--- config.mk ---
export PLATFORM = ihp-sg13g2
export DESIGN_NAME = muldiv_seq
export DESIGN_NICKNAME = d
export VERILOG_FILES = /design/src/rtl/muldiv_seq.sv
export SDC_FILE = /design/constraint.sdc
export NUM_CORES = 1
export LEC_CHECK = 0
export ABC_AREA = 1
export ABC_CLOCK_PERIOD_IN_PS = 3900
export BUFFER_PORTS_ARGS = -buffer_cell sg13g2_buf_2
export CORE_ASPECT_RATIO = 1.1
export CORE_MARGIN = 17
export CORE_UTILIZATION = 50
export CTS_CLUSTER_DIAMETER = 100
export DETAILED_ROUTE_END_ITERATION = 16
export GPL_ROUTABILITY_DRIVEN = 0
export GPL_TIMING_DRIVEN = 1
export PLACE_DENSITY = 0.79
export RECOVER_POWER = 50
export SLEW_MARGIN = 10
export SYNTH_ARGS = -nofsm -noshare
export SYNTH_HDL_FRONTEND = slang
export SYNTH_SLANG_ARGS = --single-unit
--- constraint.sdc ---
create_clock -name clk -period 3.9 [get_ports clk]
set_input_delay 0.195 -clock clk [delete_from_list [all_inputs] [get_ports clk]]
set_output_delay 0.195 -clock clk [all_outputs]
set_load 0.005 [all_outputs]
--- src/rtl/muldiv_seq.sv ---
// Multi-cycle unsigned multiply/divide sequencer owning the architectural HI/LO
// registers; one shift-add or restoring-divide step per clock, WIDTH steps per op.
module muldiv_seq #(
  parameter int          WIDTH   = 32,
  parameter logic [5:0]  F_MULTU = 6'd25,
  parameter logic [5:0]  F_DIVU  = 6'd27
) (
  input  logic             clk,
  input  logic             rst,
  input  logic             start,
  input  logic [5:0]       Funct,
  input  logic [WIDTH-1:0] SrcA,
  input  logic [WIDTH-1:0] SrcB,
  input  logic             mf_req,
  output logic             busy,
  output logic             done,
  output logic             stall,
  output logic [WIDTH-1:0] HI,
  output logic [WIDTH-1:0] LO
);

  localparam int CW = (WIDTH > 1) ? $clog2(WIDTH) : 1;

  typedef enum logic [1:0] {S_IDLE, S_MUL, S_DIV, S_DONE} state_t;

  state_t             r_state;
  state_t             w_state_nxt;
  logic [CW-1:0]      r_cnt;
  logic [WIDTH-1:0]   r_op;
  logic [2*WIDTH-1:0] r_p;
  logic [WIDTH-1:0]   r_hi;
  logic [WIDTH-1:0]   r_lo;

  logic               w_can_accept;
  logic               w_acc_mul;
  logic               w_acc_div;
  logic               w_last;
  logic [WIDTH:0]     w_sum;
  logic [WIDTH:0]     w_shrem;
  logic [WIDTH-1:0]   w_diff;
  logic               w_ge;
  logic [2*WIDTH-1:0] w_p_step;

  // Accept decode, status outputs and pipeline stall request
  always_comb begin
    w_can_accept = (r_state == S_IDLE) || (r_state == S_DONE);
    w_acc_mul    = w_can_accept && start && (Funct == F_MULTU);
    w_acc_div    = w_can_accept && start && (Funct == F_DIVU);
    w_last       = (r_cnt == CW'(WIDTH - 1));
    busy         = (r_state == S_MUL) || (r_state == S_DIV);
    done         = (r_state == S_DONE);
    stall        = mf_req && (busy || w_acc_mul || w_acc_div);
    HI           = r_hi;
    LO           = r_lo;
  end

  // Next-state logic
  always_comb begin
    w_state_nxt = r_state;
    case (r_state)
      S_IDLE, S_DONE: begin
        if (w_acc_mul) begin
          w_state_nxt = S_MUL;
        end else if (w_acc_div) begin
          w_state_nxt = S_DIV;
        end else begin
          w_state_nxt = S_IDLE;
        end
      end
      S_MUL, S_DIV: begin
        if (w_last) begin
          w_state_nxt = S_DONE;
        end else begin
          w_state_nxt = r_state;
        end
      end
      default: w_state_nxt = S_IDLE;
    endcase
  end

  // One iteration step: shift-add for MUL, restoring subtract for DIV
  always_comb begin
    w_sum    = {1'b0, r_p[2*WIDTH-1:WIDTH]} + (r_p[0] ? {1'b0, r_op} : {(WIDTH+1){1'b0}});
    // The shifted remainder needs one extra bit: it can reach 2*divisor-1
    w_shrem  = r_p[2*WIDTH-1:WIDTH-1];
    w_ge     = (w_shrem >= {1'b0, r_op});
    w_diff   = w_shrem[WIDTH-1:0] - r_op;
    w_p_step = {w_sum, r_p[WIDTH-1:1]};
    if (r_state == S_DIV) begin
      if (w_ge) begin
        w_p_step = {w_diff, r_p[WIDTH-2:0], 1'b1};
      end else begin
        w_p_step = {w_shrem[WIDTH-1:0], r_p[WIDTH-2:0], 1'b0};
      end
    end else begin
      w_p_step = {w_sum, r_p[WIDTH-1:1]};
    end
  end

  // State, working registers and HI/LO commit
  always_ff @(posedge clk) begin
    if (rst) begin
      r_state <= S_IDLE;
      r_cnt   <= '0;
      r_op    <= '0;
      r_p     <= '0;
      r_hi    <= '0;
      r_lo    <= '0;
    end else begin
      r_state <= w_state_nxt;
      if (w_acc_mul) begin
        r_op  <= SrcA;
        r_p   <= {{WIDTH{1'b0}}, SrcB};
        r_cnt <= '0;
      end else if (w_acc_div) begin
        r_op  <= SrcB;
        r_p   <= {{WIDTH{1'b0}}, SrcA};
        r_cnt <= '0;
      end else if (busy) begin
        r_p   <= w_p_step;
        r_cnt <= r_cnt + CW'(1);
        if (w_last) begin
          r_hi <= w_p_step[2*WIDTH-1:WIDTH];
          r_lo <= w_p_step[WIDTH-1:0];
        end
      end
    end
  end

endmodule
==> results of run 1 <==
-- critical path: cells and delay by family, from the launching register on --
family                 cells  cell delay [ns]
and+or+nand+nor           29             2.66
buffers and inverters      3             0.33
DFF                        1             0.25
AOI/OAI and AO/OA          1             0.17
-- cell type report --
| type | count | area, sq um | share of cell area |
|---|---|---|---|
| clock buffer | 49 | 1500 | 0.0611 |
| multi-input combinational | 1191 | 10500 | 0.428 |
| tie | 167 | 1210 | 0.0492 |
| sequential | 167 | 8180 | 0.332 |
| clock inverter | 7 | 38.1 | 0.00155 |
| timing repair buffer | 278 | 2250 | 0.0915 |
| inverter | 162 | 900 | 0.0366 |
-- through the flow --
step | hold WS (ns) | worst slack, ns | power (W)
4_1_cts | 0.00126 | 0.412 | 0.00665
3_3_place_gp | 0.279 | 0.600 | 0.00477
3_5_place_dp | 0.287 | 0.456 | 0.00481
6_report | 0.0276 | 0.398 | 0.00667
5_1_grt | 0.00294 | 0.0269 | 0.00704
2_1_floorplan | 0.273 | 1.14 | 0.00436
-- metal layers --
| metal | track usage | routed length, um | up-vias |
|---|---|---|---|
| Metal5 | 0 | 47 | - |
| Metal4 | 0.00532 | 2680 | 8 |
| Metal3 | 0.185 | 21800 | 402 |
| Metal2 | 0.262 | 22700 | 5402 |
| Metal1 | - | - | 6148 |
-- cells by family (layout without fill, tap and decap cells) --
logic type,Yosys count,in the layout,synth area share
other cells,1,167,0.000355
compound gates,503,503,0.232
buf+inv,259,496,0.0859
flops,167,167,0.400
simple gates,657,657,0.260
xor+xnor,30,30,0.0213
mux,1,1,0.000887
-- sequential cells by signal (all words and copies together), names as in the netlist --
signal,count
r_op,32
r_cnt,5
r_state,2
HI,32
r_p,64
LO,32
-- synthesized netlist by cell type --
cell and number:
buf_1 80, or2_1 1, buf_2 5, nand3_1 67
and3_1 3, xnor2_1 18, inv_1 156, nand2b_1 43
and2_1 9, buf_16 1, a21o_1 6, dfrbpq_1 167
nor2b_2 3, a21oi_2 3, nor2_2 1, tiehi 1
and4_1 1, buf_8 3, nand3b_1 3, a221oi_1 10
inv_4 2, buf_4 8, a22oi_1 50, a21oi_1 260
inv_2 4, mux2_1 1, nor3_2 2, nor2_1 206
nand2_1 206, nor3_1 41, nor4_1 2, nand2_2 25
nand2b_2 1, o21ai_1 174, nor2b_1 43, xor2_1 12
-- where the power goes --
group | internal, W | switching [W]
Clock | 0.00122 | 0.000591
Combinational | 0.000751 | 0.00148
Sequential | 0.00254 | 0.0000902
Total | 0.00451 | 0.00216
-- repair_timing --
item	CTS	global route
endpoints found under the setup margin	0	10
endpoints found under the hold margin	8	3
gates resized for setup	0	2
hold buffers	7	3
-- worst max-delay path by stage --
stage               endpoint  slack (ns)
floorplan             HI[27]        1.14
global placement      HI[27]        0.60
detailed placement   r_p[59]        0.46
CTS                  r_p[59]        0.41
global route          HI[27]        0.03
finish                HI[27]        0.40
==> impl_metrics.csv, run 1 <==
group,metric,value,unit
layout,nets,2090,
flow_run,maxCapViolations,0,
global_routing,grt_pass1_wl,74400,um
setup_path,crit_fanout,8,
timing,fmax,286,MHz
timing,drv_fanout,1,
setup_path,endpoint_kind,"flop",
layout,fin_area,0.0246,sq mm
global_routing,antenna_found_initial,0,
setup_path,ff2ff_path_depth,33,
detailed_routing,vias,11960,
synth,ys_seq_elements,167,
setup_path,startpoint_type,"flop",
clock_tree,cts_buffers,49,
worst_hold_path,min_path_cells,3,
synth,yosys-top-cells-area,"dfrbpq_1 40%, a21oi_1 12%, o21ai_1 7.7%",
setup_path,critPathMaxStageDelay,0.25,ns
timing,finalSetupViolations,0,
setup_path,timing.rr.start,"r_p[0]",
layout,fillers,2255,
setup_path,crit_start,"r_p[0]",
timing,hold_viol_final,0,
setup_path,crit_type,"flop to flop",
floorplan,die_h,246,um
timing,grt_setup_unrepaired,"no",
layout,layout_common_cells,"260 x a21oi_1, 206 x nor2_1, 205 x nand2_1",
floorplan,ios,141,
placement,dp_cells,1955,
global_routing,grt_start_max_net_pins,17,
clock_tree,clkTransAtPathRegs,0.03,ns
synth,synth.cell_area,0.0205,sq mm
setup_path,required,4.16,ns
synth,synth.yosys.seq_area_share,0.400,
setup_path,r2r_setup_slack,0.40,ns
worst_hold_path,hold_path_end,"r_op[25]",
layout,drive_gt1_frac,0.0826,
global_routing,grt_use_total,0.111,
floorplan,core,0.0400,sq mm
pwr,p_leak,1070,nW
pwr,powerDensity,271,mW/mm^2
timing,finClkSkew,0.0117,ns
timing,period_share,0.898,
floorplan,start_util,0.511,
clock_tree,cts-root-buf,"buf_8",
placement,port_buffers,140,
detailed_routing,viasPerCell,5.92,
setup_path,worstReg2RegEnd,"HI[27]",
timing,slew_violations,0,
layout,layout_commonest_cell,"a21oi_1",
floorplan,fp.dieW,227,um
timing,final.min_clock_period,3.50,ns
setup_path,critPathArrivalTime,3.76,ns
clock_tree,cts_tree,"built",
floorplan,rows,55,
global_routing,overflow,0,
worst_hold_path,hp-start,"SrcA[25]",
detailed_routing,routed_wl,47200,um
detailed_routing,drtIter0Drc,879,
global_routing,grt_pass1_vias,11772,
worst_hold_path,min_path_type,"primary input to flop",
clock_tree,clock_sinks,167,
timing,max_slew_margin,0.852,
layout,syn_to_final_growth,20.2,%
layout,antenna_cells,0,
floorplan,tap_cells,0,
placement,hpwl,38100,um
layout,fin_util,0.615,
clock_tree,cts_max_level,5,
timing,setup_tns,0,ns
synth,yosysTopAreaCellShare,0.400,
floorplan,die-area,0.0559,sq mm
outcome,status,"complete, but fails checks",
clock_tree,cts_setup_buffers,0,
clock_tree,clockBufferDepth,3,
outcome,failed_checks,"max-fanout violations",
synth,synthCells,1618,
clock_tree,worstSkewPairLatency,0.38,ns
layout,finalNonFillerCells,2021,
synth,avgSynthCellArea,12.7,sq um
placement,placed_area,0.0230,sq mm
synth,yosysTopAreaCell,"dfrbpq_1",
detailed_routing,drc,0,
timing,worst_pin_slew,0.370,ns
pwr,irDropWorstVdd,7090,uV
synth,yosysUniqueCellTypes,36,
setup_path,critPathSlowestCell,"dfrbpq_1",
detailed_routing,wl_per_cell,23.3,um
detailed_routing,firstDrtPassIters,5,
synth,synth-warning-count,1,
detailed_routing,ant_nets,0,
Note: power is estimated with default switching activity, not from simulation.
==> run 2, diff against run 1 <==
- CORE_UTILIZATION: 50 -> 45
- PLACE_DENSITY: 0.79 -> 0.73
==> impl_metrics.csv, run 2 (synthesis results as in run 1) <==
group,metric,value,unit
global_routing,grt_pass1_vias,11686,
worst_hold_path,hold_path_end,"r_op[14]",
timing,final.min_clock_period,3.39,ns
setup_path,r2r_setup_slack,0.51,ns
floorplan,fp.dieW,237,um
layout,fillers,2610,
setup_path,startpoint_type,"flop",
floorplan,core,0.0445,sq mm
layout,layout_commonest_cell,"a21oi_1",
floorplan,die_h,258,um
timing,hold_viol_final,0,
setup_path,cpMostUsedCell,"nand2_1",
detailed_routing,routed_wl,48100,um
clock_tree,cts-root-buf,"buf_8",
clock_tree,clkTransAtPathRegs,0.03,ns
setup_path,required,4.14,ns
worst_hold_path,hp-start,"SrcA[14]",
layout,antenna_cells,0,
pwr,p_leak,1350,nW
setup_path,crit_type,"flop to flop",
setup_path,ff2ff_path_depth,39,
layout,drive_gt1_frac,0.0835,
global_routing,overflow,0,
global_routing,grt_start_max_net_pins,17,
clock_tree,cts_buffers,49,
setup_path,crit_fanout,8,
global_routing,grt_pass1_wl,75000,um
outcome,status,"complete, but fails checks",
layout,syn_to_final_growth,20.5,%
timing,worst_pin_slew,0.612,ns
timing,grt_setup_unrepaired,"no",
detailed_routing,firstDrtPassIters,5,
detailed_routing,drtIter0Drc,790,
floorplan,ios,141,
clock_tree,clock_sinks,167,
setup_path,timing.rr.start,"r_op[0]",
setup_path,endpoint_kind,"flop",
layout,fin_util,0.554,
timing,slew_violations,0,
layout,nets,2092,
timing,period_share,0.870,
placement,port_buffers,140,
detailed_routing,ant_nets,0,
detailed_routing,viasPerCell,5.90,
setup_path,critPathMaxStageDelay,0.23,ns
timing,setup_tns,0,ns
layout,layout_common_cells,"260 x a21oi_1, 206 x nor2_1, 205 x nand2_1",
timing,drv_fanout,1,
worst_hold_path,min_path_cells,3,
setup_path,critPathArrivalTime,3.63,ns
pwr,powerDensity,271,mW/mm^2
worst_hold_path,min_path_type,"primary input to flop",
setup_path,worstReg2RegEnd,"r_p[46]",
floorplan,tap_cells,0,
global_routing,antenna_found_initial,0,
detailed_routing,wl_per_cell,23.8,um
clock_tree,cts_max_level,5,
setup_path,critPathSlowestCell,"dfrbpq_1",
detailed_routing,drc,0,
clock_tree,clockBufferDepth,3,
pwr,irDropWorstVdd,5180,uV
floorplan,die-area,0.0612,sq mm
flow_run,maxCapViolations,0,
layout,top_register,"r_p",
placement,dp_cells,1953,
placement,hpwl,38900,um
global_routing,grt_use_total,0.104,
clock_tree,cts_tree,"built",
floorplan,start_util,0.460,
timing,fmax,295,MHz
layout,finalNonFillerCells,2023,
timing,finClkSkew,0.0134,ns
floorplan,rows,58,
timing,max_slew_margin,0.756,
timing,finalSetupViolations,0,
outcome,failed_checks,"max-fanout violations",
clock_tree,worstSkewPairLatency,0.38,ns
layout,largest_reg_flops,64,
timing,fin_hold_ws,0.0216,ns
detailed_routing,vias,11940,
==> run 2: metal layers <==
metal   global-route usage  share of wire  routed length (um)  up-vias
Metal1                   -              -                   -     6142
Metal3               0.172           0.46               22000      357
Metal5                   0       0.000062                   3        -
Metal2               0.248           0.50               24000     5439
Metal4             0.00149          0.043                2090        2
==> run 2: timing repair <==
action / CTS / global route
setup buffers: 0 / 0
hold endpoints to repair: 5 / 9
hold buffers: 5 / 9
gates resized for setup: 0 / 3
endpoints found under the setup margin: 0 / 20
==> run 2: layout make-up <==
| type | count | area [sq um] | share of cell area |
|---|---|---|---|
| clock buffer | 49 | 1500 | 0.0610 |
| clock inverter | 7 | 38.1 | 0.00155 |
| inverter | 162 | 900 | 0.0365 |
| multi-input combinational | 1191 | 10500 | 0.427 |
| sequential | 167 | 8180 | 0.332 |
| tie | 167 | 1210 | 0.0491 |
| timing repair buffer | 280 | 2300 | 0.0933 |
==> run 2: metrics by stage <==
| step | power [W] | instance area, sq um | setup slack (ns) |
|---|---|---|---|
| after floorplan | 0.00436 | 21700 | 1.14 |
| after global placement | 0.00479 | 23000 | 0.533 |
| after detailed placement | 0.00483 | 23000 | 0.406 |
| after CTS | 0.00665 | 24600 | 0.391 |
| after global routing | 0.00707 | 24700 | 0.0299 |
| final | 0.00669 | 24700 | 0.508 |
==> run 2: worst max-delay path: cells and delay by family, from the launching register on <==
family | cells | cell delay, ns
AO/OA/AOI/OAI | 4 | 0.39
buffers and inverters | 3 | 0.44
flip-flops | 1 | 0.23
AND/OR/NAND/NOR | 32 | 2.19
==> run 2: worst max-delay path by stage <==
stage	startpoint	to	slack [ns]	depth (start not counted)
2_1_floorplan	r_p[0]	HI[27]	1.14	33
3_3_place_gp	r_op[0]	HI[16]	0.53	39
3_5_place_dp	r_op[0]	r_p[48]	0.41	39
4_1_cts	r_p[32]	r_p[48]	0.39	40
5_1_grt	r_p[32]	r_p[48]	0.03	40
6_report	r_op[0]	r_p[46]	0.51	39
==> run 2: report_power, final <==
group,switching [W],internal (W)
Combinational,0.00150,0.000748
Sequential,0.0000921,0.00254
Clock,0.000595,0.00122
==> run 3, diff against run 2 <==
--- a/config.mk
+++ b/config.mk
@@ -13,3 +13,3 @@
 export CORE_UTILIZATION = 45
-export CTS_CLUSTER_DIAMETER = 100
+export CTS_CLUSTER_DIAMETER = 60
 export DETAILED_ROUTE_END_ITERATION = 16
--- a/constraint.sdc
+++ b/constraint.sdc
@@ -3,2 +3,2 @@
 set_output_delay 0.195 -clock clk [all_outputs]
-set_load 0.005 [all_outputs]
+set_load 0.1 [all_outputs]
==> impl_metrics.csv, run 3 (synthesis results as in run 1) <==
group,metric,value,unit
outcome,status,"complete, but fails checks",
outcome,failed_checks,"max-fanout violations",
floorplan,fp.dieW,237,um
clock_tree,cts-root-buf,"buf_8",
detailed_routing,routed_wl,47900,um
setup_path,critPathMaxStageDelay,0.23,ns
detailed_routing,drtIter0Drc,814,
timing,setup_tns,0,ns
layout,layout_common_cells,"260 x a21oi_1, 206 x nor2_1, 205 x nand2_1",
layout,layout_commonest_cell,"a21oi_1",
global_routing,grt_pass1_vias,11589,
worst_hold_path,hold_path_end,"r_op[23]",
layout,drive_gt1_frac,0.0823,
detailed_routing,viasPerCell,5.83,
setup_path,required,4.14,ns
detailed_routing,ant_nets,0,
detailed_routing,vias,11760,
placement,placed_area,0.0230,sq mm
placement,dp_cells,1953,
layout,finalNonFillerCells,2017,
pwr,clockPowerShare,0.272,
detailed_routing,drc,0,
timing,finalSetupViolations,0,
layout,fin_area,0.0246,sq mm
global_routing,grt_pass1_wl,75100,um
clock_tree,cts_tree,"built",
timing,hold_viol_final,0,
setup_path,critPathArrivalTime,3.70,ns
worst_hold_path,min_path_type,"primary input to flop",
pwr,power.internal,0.00450,W
clock_tree,cts_max_level,5,
clock_tree,clockBufferDepth,3,
timing,slew_violations,0,
floorplan,core,0.0445,sq mm
setup_path,ff2ff_path_depth,39,
clock_tree,worstSkewPairLatency,0.38,ns
pwr,sw_frac_of_total,0.329,
layout,syn_to_final_growth,20.0,%
global_routing,grt_use_total,0.104,
worst_hold_path,hp-start,"SrcA[23]",
floorplan,rows,58,
setup_path,r2r_setup_slack,0.44,ns
setup_path,endpoint_kind,"flop",
setup_path,cpMostUsedCell,"nand2_1",
setup_path,worstReg2RegEnd,"HI[15]",
timing,drv_fanout,1,
setup_path,crit_fanout,8,
pwr,p_leak,1360,nW
setup_path,crit_type,"flop to flop",
timing,finClkSkew,0.0128,ns
pwr,irDropWorstVdd,5490,uV
layout,nets,2086,
floorplan,die-area,0.0612,sq mm
worst_hold_path,min_path_cells,3,
pwr,power_frac_seq,0.393,
setup_path,startpoint_type,"flop",
layout,top_register,"r_p",
setup_path,critPathSlowestCell,"buf_1",
layout,antenna_cells,0,
floorplan,start_util,0.460,
clock_tree,cts_setup_buffers,0,
timing,grt_setup_unrepaired,"no",
pwr,p_switching,0.00220,W
placement,port_buffers,140,
timing,fmax,289,MHz
global_routing,antenna_found_initial,0,
layout,largest_reg_flops,64,
timing,worst_pin_slew,0.475,ns
floorplan,die_h,258,um
detailed_routing,wl_per_cell,23.7,um
setup_path,timing.rr.start,"r_p[31]",
pwr,pwr-share-comb,0.336,
clock_tree,clock_sinks,167,
clock_tree,cts_buffers,49,
flow_run,maxCapViolations,0,
timing,max_slew_margin,0.811,
layout,fin_util,0.552,
detailed_routing,firstDrtPassIters,7,
placement,hpwl,39000,um
floorplan,tap_cells,0,
global_routing,overflow,0,
timing,period_share,0.886,
pwr,powerDensity,273,mW/mm^2
timing,final.min_clock_period,3.46,ns
clock_tree,clkTransAtPathRegs,0.03,ns
global_routing,grt_start_max_net_pins,17,
floorplan,ios,141,
[run 3: changes by cell type in the layout (fill, tap and decap cells not counted), sizes merged]
cell	change
dlygate4sd3	-6
[run 3: what timing repair did]
item / 4_1_cts / 5_1_grt
setup endpoints to repair: 0 / 33
resized for setup: 0 / 2
hold buffers: 6 / 2
hold endpoints to repair: 6 / 2
[run 3: how the worst max path moves through the flow]
stage,from,to,slack (ns),cells past startpoint
3_5_place_dp,r_p[31],HI[16],0.45,40
6_report,r_p[31],HI[15],0.44,39
3_3_place_gp,r_op[0],HI[15],0.53,39
4_1_cts,r_p[31],HI[16],0.40,40
5_1_grt,r_p[31],r_p[35],0.006,40
2_1_floorplan,r_p[0],HI[27],1.14,33
[run 3: cell type report]
class	count	area (sq um)
Clock buffer	49	1500
Clock inverter	7	38.1
Fill cell	2586	20000
Inverter	162	900
Multi-Input combinational cell	1191	10500
Sequential cell	167	8180
Tie cell	167	1210
Timing Repair Buffer	274	2200
[run 3: routing by layer]
layer | vias up | GRT usage | routed length, um
Metal2 | 5253 | 0.250 | 23900
Metal1 | 6126 | - | -
Metal5 | - | 0 | 102
Metal4 | 12 | 0.00291 | 2260
Metal3 | 369 | 0.172 | 21600
[run 3: power by group through the flow]
| stage | registers (W) | clock network (W) | logic, W |
|---|---|---|---|
| CTS | 0.00263 | 0.00184 | 0.00221 |
| global placement | 0.00265 | 0 | 0.00215 |
| finish | 0.00263 | 0.00182 | 0.00225 |
| floorplan | 0.00261 | 0 | 0.00177 |
| detailed placement | 0.00265 | 0 | 0.00218 |
| global route | 0.00265 | 0.00192 | 0.00252 |
[run 3: per-stage QoR]
stage	hold slack (ns)	total power (W)	worst slack [ns]
floorplan	0.283	0.00438	1.14
CTS	0.000472	0.00668	0.397
global placement	0.282	0.00479	0.533
finish	0.0252	0.00670	0.444
global route	0.00437	0.00709	0.00580
detailed placement	0.284	0.00484	0.447
[run 3: worst max-delay path: cells and delay by family, from the launching register on]
family | cells | cell delay [ns]
AO/OA/AOI/OAI | 4 | 0.48
buffers and inverters | 3 | 0.50
flip-flops | 1 | 0.20
AND/OR/NAND/NOR | 32 | 2.14
